==> src/rtl/svn_scan_rx_pkg.sv <==
// Shared definitions for the seven-segment scan receiver.
// Segment table matches the display driver (active-low, CA as MSB).
package svn_scan_rx_pkg;

    localparam int DIGIT_W = 4;
    localparam int SEG_W   = 7;

    localparam logic [SEG_W-1:0] SEG_0 = 7'b0000001;
    localparam logic [SEG_W-1:0] SEG_1 = 7'b1001111;
    localparam logic [SEG_W-1:0] SEG_2 = 7'b0010010;
    localparam logic [SEG_W-1:0] SEG_3 = 7'b0000110;
    localparam logic [SEG_W-1:0] SEG_4 = 7'b1001100;
    localparam logic [SEG_W-1:0] SEG_5 = 7'b0100100;
    localparam logic [SEG_W-1:0] SEG_6 = 7'b0100000;
    localparam logic [SEG_W-1:0] SEG_7 = 7'b0001111;
    localparam logic [SEG_W-1:0] SEG_8 = 7'b0000000;
    localparam logic [SEG_W-1:0] SEG_9 = 7'b0000100;
    localparam logic [SEG_W-1:0] SEG_A = 7'b0001000;
    localparam logic [SEG_W-1:0] SEG_B = 7'b1100000;
    localparam logic [SEG_W-1:0] SEG_C = 7'b0110001;
    localparam logic [SEG_W-1:0] SEG_D = 7'b1000010;
    localparam logic [SEG_W-1:0] SEG_E = 7'b0110000;
    localparam logic [SEG_W-1:0] SEG_F = 7'b0111000;

    // Index n holds the pattern for hex digit n.
    localparam logic [15:0][SEG_W-1:0] SEG_TAB = {
        SEG_F, SEG_E, SEG_D, SEG_C,
        SEG_B, SEG_A, SEG_9, SEG_8,
        SEG_7, SEG_6, SEG_5, SEG_4,
        SEG_3, SEG_2, SEG_1, SEG_0
    };

    typedef enum logic {
        IDLE,
        TRACK
    } state_t;

endpackage

==> src/rtl/svn_pattern_decode.sv <==
// Maps a 7-bit active-low segment pattern back to its hex nibble.
// Unknown patterns give nibble 0 with legal low.
module svn_pattern_decode
    import svn_scan_rx_pkg::*;
(
    input  logic [SEG_W-1:0]   pattern,
    output logic               legal,
    output logic [DIGIT_W-1:0] nibble
);

    // Table lookup; at most one entry can match.
    always_comb begin
        legal  = 1'b0;
        nibble = '0;
        for (int i = 0; i < 16; i++) begin
            if (pattern == SEG_TAB[i]) begin
                legal  = 1'b1;
                nibble = DIGIT_W'(i);
            end
        end
    end

endmodule

==> src/rtl/svn_scan_rx.sv <==
// Scan receiver: samples a multiplexed seven-segment bus, decodes each
// settled digit and publishes whole frames when the scan order holds.
module svn_scan_rx
    import svn_scan_rx_pkg::*;
#(
    parameter int N_DIGITS = 8,
    parameter int SETTLE   = 1
) (
    input  logic                          clk,
    input  logic                          sys_rst_n,
    input  logic                          CA,
    input  logic                          CB,
    input  logic                          CC,
    input  logic                          CD,
    input  logic                          CE,
    input  logic                          CF,
    input  logic                          CG,
    input  logic                          DP,
    input  logic [N_DIGITS-1:0]           AN,
    output logic [DIGIT_W*N_DIGITS-1:0]   frame_data,
    output logic [N_DIGITS-1:0]           frame_dp,
    output logic                          frame_ok,
    output logic                          frame_valid,
    output logic                          seq_err,
    output logic                          locked
);

    localparam int IW = (N_DIGITS > 1) ? $clog2(N_DIGITS) : 1;
    localparam int CW = $clog2(SETTLE + 2);

    logic [N_DIGITS-1:0]         an_q;
    logic [N_DIGITS-1:0]         an_prev;
    logic [SEG_W-1:0]            seg_q;
    logic                        dp_q;
    logic [CW-1:0]               cnt;
    logic [CW-1:0]               run;
    logic [N_DIGITS-1:0]         act;
    logic                        one_hot;
    logic                        capture;
    logic [IW-1:0]               idx;
    logic                        legal;
    logic [DIGIT_W-1:0]          nib;

    state_t                      state;
    state_t                      state_d;
    logic [IW-1:0]               exp_idx;
    logic [IW-1:0]               exp_d;
    logic [DIGIT_W*N_DIGITS-1:0] sh_data;
    logic [DIGIT_W*N_DIGITS-1:0] sh_data_d;
    logic [N_DIGITS-1:0]         sh_dp;
    logic [N_DIGITS-1:0]         sh_dp_d;
    logic [N_DIGITS-1:0]         sh_legal;
    logic [N_DIGITS-1:0]         sh_legal_d;
    logic                        clr;
    logic                        st;
    logic                        pub;
    logic                        err;

    // Register the bus once; every decision below uses these copies.
    always_ff @(posedge clk or negedge sys_rst_n) begin
        if (!sys_rst_n) begin
            an_q    <= '0;
            an_prev <= '0;
            seg_q   <= '0;
            dp_q    <= 1'b0;
        end else begin
            an_q    <= AN;
            an_prev <= an_q;
            seg_q   <= {CA, CB, CC, CD, CE, CF, CG};
            dp_q    <= DP;
        end
    end

    // One-hot-low check, digit index and dwell run length.
    always_comb begin
        act     = ~an_q;
        one_hot = (act != '0) &&
                  ((act & (act - N_DIGITS'(1))) == '0);
        idx     = '0;
        for (int i = 0; i < N_DIGITS; i++) begin
            if (!an_q[i]) idx = IW'(i);
        end
        run = '0;
        if (one_hot) run = (an_q == an_prev) ? cnt + CW'(1) : CW'(1);
        capture = one_hot && (run == CW'(SETTLE));
    end

    // Dwell counter saturates at SETTLE so a long dwell captures once.
    always_ff @(posedge clk or negedge sys_rst_n) begin
        if (!sys_rst_n) begin
            cnt <= '0;
        end else if (!one_hot) begin
            cnt <= '0;
        end else if (run <= CW'(SETTLE)) begin
            cnt <= run;
        end
    end

    svn_pattern_decode u_dec (
        .pattern (seg_q),
        .legal   (legal),
        .nibble  (nib)
    );

    // Order tracking: decides store / clear / publish / error per capture.
    always_comb begin
        state_d    = state;
        exp_d      = exp_idx;
        clr        = 1'b0;
        st         = 1'b0;
        pub        = 1'b0;
        err        = 1'b0;
        if (capture) begin
            unique case (state)
                IDLE: begin
                    if (idx == '0) begin
                        clr     = 1'b1;
                        st      = 1'b1;
                        exp_d   = IW'(1);
                        state_d = TRACK;
                    end
                end
                TRACK: begin
                    if (idx == exp_idx) begin
                        st = 1'b1;
                        if (idx == IW'(N_DIGITS - 1)) begin
                            pub   = 1'b1;
                            exp_d = '0;
                        end else begin
                            exp_d = exp_idx + IW'(1);
                        end
                    end else begin
                        err = 1'b1;
                        clr = 1'b1;
                        if (idx == '0) begin
                            st    = 1'b1;
                            exp_d = IW'(1);
                        end else begin
                            exp_d   = '0;
                            state_d = IDLE;
                        end
                    end
                end
                default: state_d = IDLE;
            endcase
        end
        sh_data_d  = sh_data;
        sh_dp_d    = sh_dp;
        sh_legal_d = sh_legal;
        if (clr) begin
            sh_data_d  = '0;
            sh_dp_d    = '0;
            sh_legal_d = '0;
        end
        if (st) begin
            sh_data_d[DIGIT_W*idx +: DIGIT_W] = nib;
            sh_dp_d[idx]                      = ~dp_q;
            sh_legal_d[idx]                   = legal;
        end
    end

    // State, shadow frame and the atomically published outputs.
    always_ff @(posedge clk or negedge sys_rst_n) begin
        if (!sys_rst_n) begin
            state       <= IDLE;
            exp_idx     <= '0;
            sh_data     <= '0;
            sh_dp       <= '0;
            sh_legal    <= '0;
            frame_data  <= '0;
            frame_dp    <= '0;
            frame_ok    <= 1'b0;
            frame_valid <= 1'b0;
            seq_err     <= 1'b0;
        end else begin
            state       <= state_d;
            exp_idx     <= exp_d;
            sh_data     <= sh_data_d;
            sh_dp       <= sh_dp_d;
            sh_legal    <= sh_legal_d;
            frame_valid <= pub;
            seq_err     <= err;
            if (pub) begin
                frame_data <= sh_data_d;
                frame_dp   <= sh_dp_d;
                frame_ok   <= &sh_legal_d;
            end
        end
    end

    assign locked = (state == TRACK);

endmodule

==> config.mk <==
export PLATFORM = ihp-sg13g2
export DESIGN_NAME = svn_scan_rx
export DESIGN_NICKNAME = d
export VERILOG_FILES = /design/src/rtl/svn_scan_rx_pkg.sv /design/src/rtl/svn_pattern_decode.sv /design/src/rtl/svn_scan_rx.sv
export SDC_FILE = /design/constraint.sdc
export NUM_CORES = 1
export LEC_CHECK = 0
export BUFFER_PORTS_ARGS = -buffer_cell sg13g2_buf_2
export CORE_MARGIN = 30
export CORE_UTILIZATION = 58
export DETAILED_ROUTE_END_ITERATION = 12
export PLACE_DENSITY = 0.79
export SYNTH_ARGS = -nofsm -noshare
export SYNTH_HDL_FRONTEND = slang
export SYNTH_SLANG_ARGS = --single-unit
==> constraint.sdc <==
create_clock -name clk -period 2.23 [get_ports clk]
set_input_delay 0.1115 -clock clk [delete_from_list [all_inputs] [get_ports clk]]
set_output_delay 0.1115 -clock clk [all_outputs]
set_load 0.05 [all_outputs]
# After elaboration in Yosys (flattened, before gate mapping)
# Cells that the tools add are included.
[totals] ff_bits=121 in_bits=18 out_inout_bits=44 wordCells=129
[op_classes] n_addsub=4 n_lt_le_gt_ge=3 eq_ne=21 n_shift=2 mux=71 bitwise_logic=4 n_reduce_logical=9
[op_table] operator="2-to-1 mux 32 bit" count=2
[op_table] operator="2-to-1 mux 3 bit" count=12
[op_table] operator="equality test 7 x 6 -> 1 bit (second input constant)" count=5
[op_table] operator="negator 5 -> 34 bit" count=1
[op_table] operator="variable shift 4 x 34 -> 32 bit (first input constant)" count=1
[op_table] operator="variable part select 4 x 34 -> 32 bit" count=1
[op_table] operator="bitwise mux 32 bit" count=1
[op_table] operator="2-to-1 mux 4 bit" count=8
[op_table] operator="2-to-1 mux 8 bit" count=4
[op_table] operator="2-to-1 mux 1 bit" count=31
[op_table] operator="equality test 7 bit (second input constant)" count=4
[op_table] operator="bitwise mux 8 bit" count=2
[op_table] operator="equality test 7 x 3 -> 1 bit (second input constant)" count=2
[op_table] operator="equality test 7 x 4 -> 1 bit (second input constant)" count=2
[op_table] operator="2-to-1 mux 2 bit" count=7
[op_table] operator="bitwise AND 8 bit" count=1
[op_table] operator="equality test 8 bit" count=1
[op_table] operator="logical NOT 8 bit" count=1
[op_table] operator="inverter 8 bit" count=1
[op_table] operator="AND reduction 8 bit" count=1
[op_table] operator="nonzero test 8 bit" count=1
[op_table] operator="subtractor 8 x 1 -> 8 bit (second input constant)" count=1
[op_table] operator="equality test 7 x 1 -> 1 bit (second input constant)" count=1
[op_table] operator="equality test 7 x 5 -> 1 bit (second input constant)" count=1
[op_table] operator="other kinds (18)" count=22

# Logic depth before layout (Yosys ltp)
# Gate-level depths: netlist (run 1).
[depth] ltp_word=20 depth_mapped=15 ltp_nobuf=9

# Modules after synthesis
# A second synthesis (run 1) with hierarchy kept.
[hier_totals] cells_unflattened=502 hier_area_um2=9659.3
[by_module_without_submodules] mod="svn_scan_rx" n_inst=1 cells_per_inst=443 area_each_um2=8991.6 seq_area_each_um2=5682.7
[by_module_without_submodules] mod="svn_pattern_decode" n_inst=1 cells_per_inst=59 area_each_um2=667.7 seq_area_each_um2=0.0

# Worst setup path after synthesis (run 1)
# OpenSTA, ideal clock, no wires.
[synth_timing] path_kind="register to register" from="register an_q[7]" to="register frame_ok" setup_time_ps=127 arrival_ps=1464 required_time_ps=2103 slack_ps=639 stages_incl_launch_ff=14 n_path_buf=4 period_less_slack_ps=1591 path_cell_list="dfrbpq_1 > buf_8 > nand4_1 > buf_4 > nor3_2 > a221oi_1 > nor3_2 > buf_8 > o21ai_1 > buf_4 > nand2b_2 > mux2_2 > nand4_1 > o21ai_1"
[synth_between] elab_chain_cells=13 word_cells_on_any_way=35 cone_classes="1 x add/sub; 2 x order compare; 4 x eq/ne; 19 x mux; 2 x bitwise; 7 x reduce/logical"
[synth_rtl] element="start: declaration" line_no="svn_scan_rx.sv:31" text="logic [N_DIGITS-1:0] an_q;"
[synth_rtl] element="start signal: assignment" line_no="svn_scan_rx.sv:62" text="an_q <= '0;"
[synth_rtl] element="start signal: assignment" line_no="svn_scan_rx.sv:67" text="an_q <= AN;"
[synth_rtl] element="inverter 8 bit" line_no="svn_scan_rx.sv:76" text="act = ~an_q;"
[synth_rtl] element="subtractor 8 x 1 -> 8 bit" line_no="svn_scan_rx.sv:78" text="((act & (act - N_DIGITS'(1))) == '0);"
[synth_rtl] element="bitwise AND 8 bit" line_no="svn_scan_rx.sv:78"
[synth_rtl] element="logical NOT 8 bit" line_no="svn_scan_rx.sv:78"
[synth_rtl] element="logical AND 1 bit" line_no="svn_scan_rx.sv:77" text="one_hot = (act != '0) &&"
[synth_rtl] element="2-to-1 mux 2 bit" line_no="svn_scan_rx.sv:84" text="if (one_hot) run = (an_q == an_prev) ? cnt + CW'(1) : CW'(1);"
[synth_rtl] element="equality test 2 x 1 -> 1 bit" line_no="svn_scan_rx.sv:85" text="capture = one_hot && (run == CW'(SETTLE));"
[synth_rtl] element="logical AND 1 bit" line_no="svn_scan_rx.sv:85"
[synth_rtl] element="2-to-1 mux 1 bit" line_no="svn_scan_rx.sv:113" text="if (capture) begin"
[synth_rtl] element="2-to-1 mux 8 bit" line_no="svn_scan_rx.sv:150" text="if (clr) begin"
[synth_rtl] element="bitwise mux 8 bit" line_no="svn_scan_rx.sv:158" text="sh_legal_d[idx] = legal;"
[synth_rtl] element="2-to-1 mux 8 bit *" line_no="svn_scan_rx.sv:155" text="if (st) begin"
[synth_rtl] element="net sh_legal_d[7]" line_no="svn_scan_rx.sv:53" text="logic [N_DIGITS-1:0] sh_legal_d;"
[synth_rtl] element="AND reduction 8 bit *" line_no="svn_scan_rx.sv:186" text="frame_ok <= &sh_legal_d;"
[synth_rtl] element="end signal: assignment" line_no="svn_scan_rx.sv:186"
[synth_rtl] element="end: declaration" line_no="svn_scan_rx.sv:22" text="output logic frame_ok,"
# Mark *: on every way through the listed nets, which the timed path passes. The rest lies on a longest branch.
# A chain may end at the register's enable or synchronous reset.

# Final worst setup path (run 1)
[layout_timing] from="register an_q[4]" to="register frame_data[23]"
[layout_between] elab_chain_cells=12 word_cells_on_any_way=35 cone_classes="2 x add/sub; 4 x eq/ne; 2 x shift; 20 x mux; 2 x bitwise; 5 x reduce/logical"
[layout_rtl] element="inverter 8 bit" line_no="svn_scan_rx.sv:76"
[layout_rtl] element="subtractor 8 x 1 -> 8 bit" line_no="svn_scan_rx.sv:78"
[layout_rtl] element="bitwise AND 8 bit" line_no="svn_scan_rx.sv:78"
[layout_rtl] element="logical NOT 8 bit" line_no="svn_scan_rx.sv:78"
[layout_rtl] element="logical AND 1 bit" line_no="svn_scan_rx.sv:77"
[layout_rtl] element="2-to-1 mux 2 bit" line_no="svn_scan_rx.sv:84"
[layout_rtl] element="equality test 2 x 1 -> 1 bit" line_no="svn_scan_rx.sv:85"
[layout_rtl] element="logical AND 1 bit" line_no="svn_scan_rx.sv:85"
[layout_rtl] element="2-to-1 mux 1 bit" line_no="svn_scan_rx.sv:113"
[layout_rtl] element="2-to-1 mux 32 bit" line_no="svn_scan_rx.sv:150"
[layout_rtl] element="bitwise mux 32 bit" line_no="svn_scan_rx.sv:156" text="sh_data_d[DIGIT_W*idx +: DIGIT_W] = nib;"
[layout_rtl] element="2-to-1 mux 32 bit *" line_no="svn_scan_rx.sv:155"
[layout_rtl] element="net sh_data_d[23]" line_no="svn_scan_rx.sv:49" text="logic [DIGIT_W*N_DIGITS-1:0] sh_data_d;"
[layout_rtl] element="end signal: assignment" line_no="svn_scan_rx.sv:184" text="frame_data <= sh_data_d;"
[layout_rtl] element="end: declaration" line_no="svn_scan_rx.sv:20" text="output logic [DIGIT_W*N_DIGITS-1:0] frame_data,"
# Marks and branches as above.

==> results.tsv, run 1 <==
metric	value	unit
outcome	finished, violations left	
violations	max-fanout violations	
clock_power_share	0.368	
coreArea	16530	um^2
holdCritPathClass	primary input to flop	
rows	34	
finalSetupViolations	0	
post-route-period-util	0.9235	
area_growth	15.22	%
metal3WireLength	7121	um
ys_types	37	
power_density	419.8	nW/um^2
power_switching	739.8	uW
finalHoldViolations	0	
drt-metal2-wl	10180	um
multi_input_area	3211	um^2
drcViolationCount	0	
finalPower	4693	uW
die_h	189.3	um
ys_seq_area_frac	0.5857	
cts_buffers	49	
n_fill_cell	740	
post-dp-hpwl	12990	um
relSlewSlack	0.8534	
intPower	3953	uW
crit_fanout	8	
yosysWarnings	1	
htreeDepth	5	
grt_pass1_vias	4155	
critPathArrivalTime	2360	ps
place.gp.congestion	0.4909	
vdd.ir_drop.worst	10950	uV
syn_inst	482	
cts_buffer_depth	3	
cts_num_sinks	116	
final_cells	635	
vias	4107	
rsz0062_at_grt	false	
combPwrFrac	0.028	
grt.overflow.total	0	
die_area	35850	um^2
antenna_found_initial	0	
skew	9.692	ps
cts_tree	done	
seq_power_share	0.604	
num_antenna_cells	0	
wl_metal4	752	um
io_pins	62	
swShare	0.1576	
firstDrtPassIters	5	
grt_start_max_net_pins	17	
cts-root-buf	buf_4	
report.final.slew_viol_count	0	
syn-num-nets	500	
ant_nets	0	
tightest_slew	367.6	ps
io_buffers	61	
required	2530	ps
nets	643	
dpl_worst_slack	188.5	ps
drv_cap	0	
fmax	485.6	MHz
synth.avg_cell_area	20.13	um^2
ys_ff_latch	116	
well_tap_count	0	
syn_area	9703	um^2
endpoint_kind	flop	
viasPerCell	6.468	
clock_latency	420	ps
initial_core_util	0.5869	
wirelength	18050	um
seq_area	5683	um^2
start_kind	flop	
drt_iter0_markers	195	
grt_usage	0.06846	
setup_slack	170.6	ps
tns	0	ps
critical_path_class	flop to flop	
clk_pin_slew	40	ps
dp_cells	556	
fin_crit	2059	ps
drive_gt1_frac	0.2205	
routedWlPerCell	28.43	um
drv_fanout	1	
dieWidth	189.3	um
p_leak	0.4159	uW
grt_first_pass_wirelength	28500	um
-- layout make-up --
| class | instances | share of cell area |
|---|---|---|
| sequential | 116 | 0.5083 |
| multi-input combinational | 302 | 0.2872 |
| timing repair buffer | 133 | 0.1104 |
| clock buffer | 49 | 0.07660 |
| inverter | 23 | 0.01168 |
| clock inverter | 12 | 0.005842 |
-- what timing repair did --
item	4_1_cts	5_1_grt
setup buffers	0	1
hold endpoints to repair	17	0
gates resized for setup	0	1
endpoints found under the setup margin	0	8
hold buffers	17	0
-- Yosys cell counts, drive strengths merged --
library cell	number	area (um^2)
nand2b	12	119.8
mux2	29	528.0
a21oi	10	96.16
nor2b	15	139.7
nand3	24	217.7
nand2	47	373.8
and3	1	12.70
or3	4	50.80
and2	11	101.6
buf	41	680.4
or4	1	14.52
inv	23	130.6
a221oi	3	43.55
xnor2	10	145.2
nor4	6	97.98
or2	6	54.43
a22oi	16	173.6
o21ai	58	526.2
nor3	13	168.7
nand4	7	76.20
a21o	6	76.20
dfrbpq	116	5683
nand3b	4	50.80
nor2	19	141.5
-- power groups by stage --
| stage | Clock, uW | Sequential [uW] | Combinational [uW] |
|---|---|---|---|
| floorplan | 0 | 2860 | 80.6 |
| global placement | 0 | 2860 | 108 |
| detailed placement | 0 | 2860 | 112 |
| CTS | 1730 | 2830 | 131 |
| global route | 1840 | 2840 | 142 |
| finish | 1730 | 2840 | 132 |
-- worst paths after layout --
check | from | end | slack, ps | cells past startpoint
worst max-delay path | an_q[4] | frame_data[23] | 170 | 10
worst min-delay path | CE | seg_q[2] | 150 | 2
worst max register to register | an_q[4] | frame_data[23] | 170 | 10
worst min register to register | an_q[0] | an_prev[0] | 250 | 0
max in group asynchronous | sys_rst_n | frame_data[24] | 1200 | 5
min in group asynchronous | sys_rst_n | frame_data[19] | 300 | 2
-- layout by cell type, fill, tap and decap left out, drive strengths merged --
cell / instances
a21o: 6
a21oi: 10
a221oi: 3
a22oi: 16
and2: 11
and3: 1
buf: 165
dfrbpq: 116
dlygate4sd3: 17
inv: 35
mux2: 29
nand2: 47
nand2b: 12
nand3: 24
nand3b: 4
nand4: 7
nor2: 19
nor2b: 15
nor3: 13
nor4: 6
o21ai: 58
or2: 6
or3: 4
or4: 1
xnor2: 10
-- kinds of logic (layout without fill, tap and decap cells) --
family	Yosys count	after routing	synth area share
AOI/OAI and AO/OA	93	93	0.09437
DFF	116	116	0.5857
muxes	29	29	0.05442
buffers and inverters	64	217	0.08359
and+or+nand+nor	170	170	0.1670
xor gates and xnor gates	10	10	0.01496
-- sequential cells by signal, summed over array words and instances, names as in the netlist, 2 cells and up --
name,count
an_prev,8
an_q,8
cnt,2
exp_idx,3
frame_data,32
frame_dp,8
seg_q,7
sh_data,28
sh_dp,7
sh_legal,8
-- metrics by stage --
stage	area, um^2	hold WS [ps]	util
global placement	9970	202.6	0.6031
CTS	11170	128.5	0.6756
finish	11180	151.9	0.6763
floorplan	9703	143.7	-
global route	11180	112.8	0.6763
detailed placement	9970	203.0	0.6031
-- critical path: stages (launching register included) --
cell and delay (ps):
dfrbpq_1 240, buf_1 140, inv_1 50, a221oi_1 180
o21ai_1 110, a221oi_1 180, buf_1 190, nand4_1 350
buf_1 200, o21ai_1 160, mux2_1 130
-- per-layer routing --
metal / GRT usage / vias to the layer above / share of wire
Metal5: 0 / - / 0
Metal4: 0.0007378 / 0 / 0.042
Metal3: 0.09568 / 146 / 0.39
Metal2: 0.1879 / 1928 / 0.56
Metal1: - / 2033 / -
Note: power is estimated with default switching activity, not from simulation.
==> run 2, diff against run 1 <==
==> constraint.sdc (replaced) <==
create_clock -name clk -period 2.1 [get_ports clk]
set_input_delay 0.105 -clock clk [delete_from_list [all_inputs] [get_ports clk]]
set_output_delay 0.105 -clock clk [all_outputs]
set_load 0.1 [all_outputs]
==> run 2 against run 1 <==
Compared with the run above:
- the flow still finishes with violations (max-fanout violations)
- sequential power up 6%
- critical endpoint is now frame_data[2]
- highest routed layer unchanged
- clock power rose by 4%
- maximum frequency rose by 4.0%
- cell count up 0.79%
- largest power group unchanged
==> results.tsv, run 2 (synthesized netlist as in run 1, its figures left out) <==
metric	value	unit
relSlewSlack	0.8533	
place.gp.congestion	0.4893	
tns	0	ps
antenna_found_initial	0	
crit_path_frequent_cell	buf_2	
grt_usage	0.06816	
drcViolationCount	0	
num_antenna_cells	0	
fin_util	0.6803	
firstDrtPassIters	4	
finalHoldViolations	0	
wirelength	18000	um
critPathArrivalTime	2280	ps
fin_crit	1979	ps
viasPerCell	6.367	
grt_first_pass_wirelength	28220	um
top_regs	frame_data x32, sh_data x28	
io_pins	62	
power_density	440.4	nW/um^2
crit_family	buffers and inverters	
cts_num_sinks	116	
dieWidth	189.3	um
rows	34	
io_buffers	61	
post-route-period-util	0.9425	
routedWlPerCell	28.12	um
htreeDepth	5	
vdd.ir_drop.worst	6348	uV
wl_metal4	977	um
critical_path_class	flop to flop	
skew	12.25	ps
critPathBufInv	5	
drv_cap	0	
grt_start_max_net_pins	17	
ant_nets	0	
cts-root-buf	buf_4	
coreArea	16530	um^2
cts_tree	done	
n_fill_cell	719	
holdCritPathClass	primary input to flop	
layout.cells.most_common	dfrbpq_1	
vias	4075	
required	2400	ps
max_stage_delay	240	ps
reg2reg_slack	120	ps
area_growth	15.91	%
top_register	frame_data	
metal3WireLength	7042	um
fmax	505.2	MHz
start_kind	flop	
tightest_slew	367.9	ps
largest_reg_flops	32	
clock_latency	430	ps
outcome	finished, violations left	
drive_gt1_frac	0.2328	
drt_iter0_markers	216	
finalSetupViolations	0	
initial_core_util	0.5869	
die_h	189.3	um
drv_fanout	1	
cts_buffer_depth	3	
nets	648	
cts_buffers	49	
die_area	35850	um^2
final_cell_mix	dfrbpq_1 (114), buf_2 (69), o21ai_1 (58)	
endpoint_kind	flop	
report.final.slew_viol_count	0	
violations	max-fanout violations	
crit_slowest_cell	a221oi_1	
grt.overflow.total	0	
crit_fanout	8	
drt-metal2-wl	9975	um
cp_cell_sequence	nand2b_1, a221oi_1, o21ai_1, a221oi_1, buf_2, buf_2, nand3_1, buf_2, inv_4, buf_1, mux2_1	
clk_pin_slew	30	ps
well_tap_count	0	
post-dp-hpwl	12820	um
grt_pass1_vias	4130	
p_leak	0.4157	uW
-- run 2: changes by cell type in the layout (fill, tap and decap cells not counted), sizes merged --
cell  previous run  this run
buf            165       170
-- run 2: layout make-up --
cell class / count / area, um^2 / area share
Clock buffer: 49 / 856.4 / 0.07614
Multi-Input combinational cell: 302 / 3221 / 0.2863
Timing Repair Buffer: 138 / 1288 / 0.1145
Sequential cell: 116 / 5686 / 0.5056
Clock inverter: 12 / 65.32 / 0.005807
Inverter: 23 / 130.6 / 0.01161
-- run 2: timing repair --
item                                   4_1_cts  5_1_grt
endpoints found under the hold margin       19        0
setup buffers                                0        6
gates resized for setup                      0        7
hold buffers                                17        0
setup endpoints to repair                    0       39
-- run 2: metal layers --
metal,vias up,GRT usage,part of all wire
Metal1,2042,-,-
Metal5,-,0,0
Metal4,0,0.001476,0.054
Metal3,158,0.09568,0.39
Metal2,1875,0.1858,0.55
-- run 2: where the power goes --
part / total, uW / switching [uW] / internal (uW)
combinational: 140 / 79.8 / 60.3
clock: 1800 / 655 / 1150
sequential: 3010 / 19.2 / 2990
total: 4950 / 754 / 4200
-- run 2: through the flow --
step | std cells | total power, uW | hold slack [ps] | setup slack [ps] | cell area, um^2
global placement | 556 | 3154 | 196.3 | 144.5 | 9981
finish | 640 | 4954 | 145.8 | 120.7 | 11250
global route | 640 | 5103 | 112.1 | -10.52 | 11250
floorplan | 482 | 3118 | 137.2 | 506.5 | 9703
CTS | 634 | 4961 | 126.6 | 43.08 | 11180
detailed placement | 556 | 3159 | 196.4 | 67.10 | 9981
-- run 2: final timing paths --
check | end | from | depth (start not counted)
worst min-delay path | an_q[0] | AN[0] | 2
max in group asynchronous | an_q[0] | sys_rst_n | 5
worst min register to register | an_prev[0] | an_q[0] | 0
min in group asynchronous | frame_data[9] | sys_rst_n | 2
worst max register to register | frame_data[2] | an_q[1] | 11
worst max-delay path | frame_data[2] | an_q[1] | 11
==> run 3, diff against run 2 <==
--- a/config.mk
+++ b/config.mk
@@ -5,11 +5,13 @@
 export SDC_FILE = /design/constraint.sdc
 export NUM_CORES = 1
 export LEC_CHECK = 0
-export BUFFER_PORTS_ARGS = -buffer_cell sg13g2_buf_2
+export BUFFER_PORTS_ARGS = -buffer_cell sg13g2_buf_4
 export CORE_MARGIN = 30
 export CORE_UTILIZATION = 58
+export CTS_BUF_LIST = sg13g2_buf_16
 export DETAILED_ROUTE_END_ITERATION = 12
 export PLACE_DENSITY = 0.79
 export SYNTH_ARGS = -nofsm -noshare
 export SYNTH_HDL_FRONTEND = slang
+export SYNTH_HIERARCHICAL = 1
 export SYNTH_SLANG_ARGS = --single-unit
==> run 3 against run 2 <==
Compared with the run above:
- the flow still finishes with violations (max-fanout violations)
- count of clock-buffer cells in the layout stayed put
- sequential power hardly changed
- design area is 19% higher
- critical path depth is 2 higher
- non-clock buffer count is 29 higher
- maximum frequency is 5.0% lower
- worst hold slack worse by 92 ps
- area after synthesis is 0.45% lower
- clock skew is 5.1 ps lower
- die area is 0.31% lower
- first-iteration DRC count is 95% higher
- critical path type unchanged
==> results.tsv, run 3 <==
metric	value	unit
top_regs	frame_data x32, sh_data x28	
routedWlPerCell	33.04	um
synth_top_area_frac	0.5883	
largest_reg_flops	32	
initial_core_util	0.5843	
p_leak	0.3508	uW
post-dp-hpwl	13850	um
crit_family	buffers and inverters	
syn_area	9660	um^2
cts_buffers	49	
endpoint_kind	flop	
grt_usage	0.08353	
viasPerCell	7.003	
synth.most_common_cell	dfrbpq_1	
power_density	575.5	nW/um^2
report.final.slew_viol_count	0	
wirelength	23090	um
dpl_cell_area	10670	um^2
syn_inst	502	
io_buffers	61	
grt.overflow.total	0	
final_cells	699	
fmax	479.7	MHz
synth_common_cells	dfrbpq_1 (116), o21ai_1 (56), nand3_1 (45)	
io_pins	62	
skew	7.163	ps
drcViolationCount	0	
synth.avg_cell_area	19.24	um^2
critPathBufInv	6	
vdd.ir_drop.worst	4249	uV
clock_latency	290	ps
grt_first_pass_wirelength	34160	um
crit_fanout	8	
nets	707	
layout.cells.most_common	dfrbpq_1	
antenna_found_initial	0	
final_cell_mix	dfrbpq_1 (112), buf_4 (71), buf_1 (69)	
synth.area.top_cells	dfrbpq_1 (59%), o21ai_1 (5.3%), mux2_1 (4.7%)	
start_kind	flop	
outcome	finished, violations left	
finalHoldViolations	0	
required	2260	ps
cts_buffer_depth	3	
die_h	189.1	um
cts-root-buf	buf_16	
dieWidth	189.1	um
grt.metal2_usage	0.2300	
cp_cell_sequence	buf_1, and2_1, nand2_1, a221oi_1, buf_2, buf_4, nand3b_1, buf_4, buf_1, buf_4, nand3_1, o21ai_1, mux2_1	
coreArea	16530	um^2
ant_nets	0	
drt_iter0_markers	421	
critPathArrivalTime	2240	ps
area_growth	39.03	%
dp_cells	602	
grt_start_max_net_pins	17	
htreeDepth	5	
syn-num-nets	520	
grt_pass1_vias	4708	
ys_seq_area_frac	0.5883	
rows	34	
finalSetupViolations	0	
critical_path_class	flop to flop	
synth_top_cell_by_area	dfrbpq_1	
place.gp.congestion	0.5283	
vias	4895	
violations	max-fanout violations	
clk_pin_slew	20	ps
fin_util	0.8123	
final_cell_area	13430	um^2
die_area	35740	um^2
fin_crit	2084	ps
crit_path_frequent_cell	buf_4	
drive_gt1_frac	0.2117	
cp.depth	13	
well_tap_count	0	
ff2ff_path_depth	13	
crit_slowest_cell	dfrbpq_2	
firstDrtPassIters	4	
use_metal3	0.1139	
metal4_usage	0.003824	
ys_ff_latch	116	
post-route-period-util	0.9926	
top_register	frame_data	
yosysWarnings	4	
cts_num_sinks	116	
ys_types	34	
drv_fanout	1	
max_stage_delay	210	ps
drv_cap	0	
relSlewSlack	0.8190	
num_antenna_cells	0	
cts_tree	done	
synthFlopType	dfrbpq_1	
tightest_slew	453.7	ps
holdCritPathClass	primary input to async pin	
busiest_layer	Metal2	
## run 3: changes by cell type in the layout (fill, tap and decap cells not counted), moves of 6 or more
cell / before / now
a21oi_1: 9 / 21
buf_16: 0 / 49
nand3_1: 24 / 45
nand2_2: 9 / 0
buf_4: 34 / 71
a221oi_1: 3 / 12
buf_2: 69 / 11
inv_1: 34 / 48
nor4_1: 2 / 8
nor2b_1: 14 / 4
buf_8: 16 / 0
buf_1: 51 / 69
## run 3: timing repair
| item | 4_1_cts | 5_1_grt |
|---|---|---|
| resized for setup | 0 | 15 |
| endpoints found under the setup margin | 30 | 78 |
| pin swaps | 1 | 15 |
| gates cloned | 0 | 0 |
| hold endpoints to repair | 16 | 0 |
| hold buffers | 16 | 0 |
| setup buffers | 1 | 19 |
## run 3: cell families after synthesis
group	share of synthesized area
buffers and inverters	0.06499
AOI/OAI and AO/OA	0.1123
xor gates and xnor gates	0.01803
DFF	0.5883
and+or+nand+nor	0.1694
muxes	0.04696
## run 3: report_power, final
part	internal (uW)	switching (uW)
Clock	3390	1140
Sequential	3010	20.8
Combinational	70.6	100
Total	6470	1260
## run 3: metrics by stage
stage	power, uW	hold slack [ps]	setup TNS [ps]	worst slack, ps
after global routing	7864	28.05	-455.8	-74.36
after global placement	3174	197.1	0	148.2
final	7730	53.42	0	15.53
after floorplan	3120	137.2	0	27.83
after detailed placement	3180	197.2	0	36.57
after CTS	7708	36.36	-101.6	-22.69
## run 3: routing by layer
layer / routed length (um) / vias to the layer above
Metal3: 8846 / 313
Metal1: - / 2248
Metal4: 1948 / 9
Metal5: 43 / -
Metal2: 12250 / 2325
## run 3: worst paths after layout
check / startpoint / to / slack (ps)
min in group clk: an_q[6] / an_prev[6] / 250
setup reg to reg: an_q[6] / frame_data[6] / 20
hold reg to reg: an_q[6] / an_prev[6] / 250
hold / removal: sys_rst_n / seg_q[4] / 50
max in group asynchronous: sys_rst_n / sh_legal[1] / 1370
setup / recovery: an_q[6] / frame_data[6] / 20
## run 3: area by class of cell
cell class	instances	area [um^2]
inverter	36	196.0
multi-input combinational	319	3364
timing repair buffer	167	1892
clock buffer	49	2223
fill	496	3103
sequential	116	5690
clock inverter	12	65.32
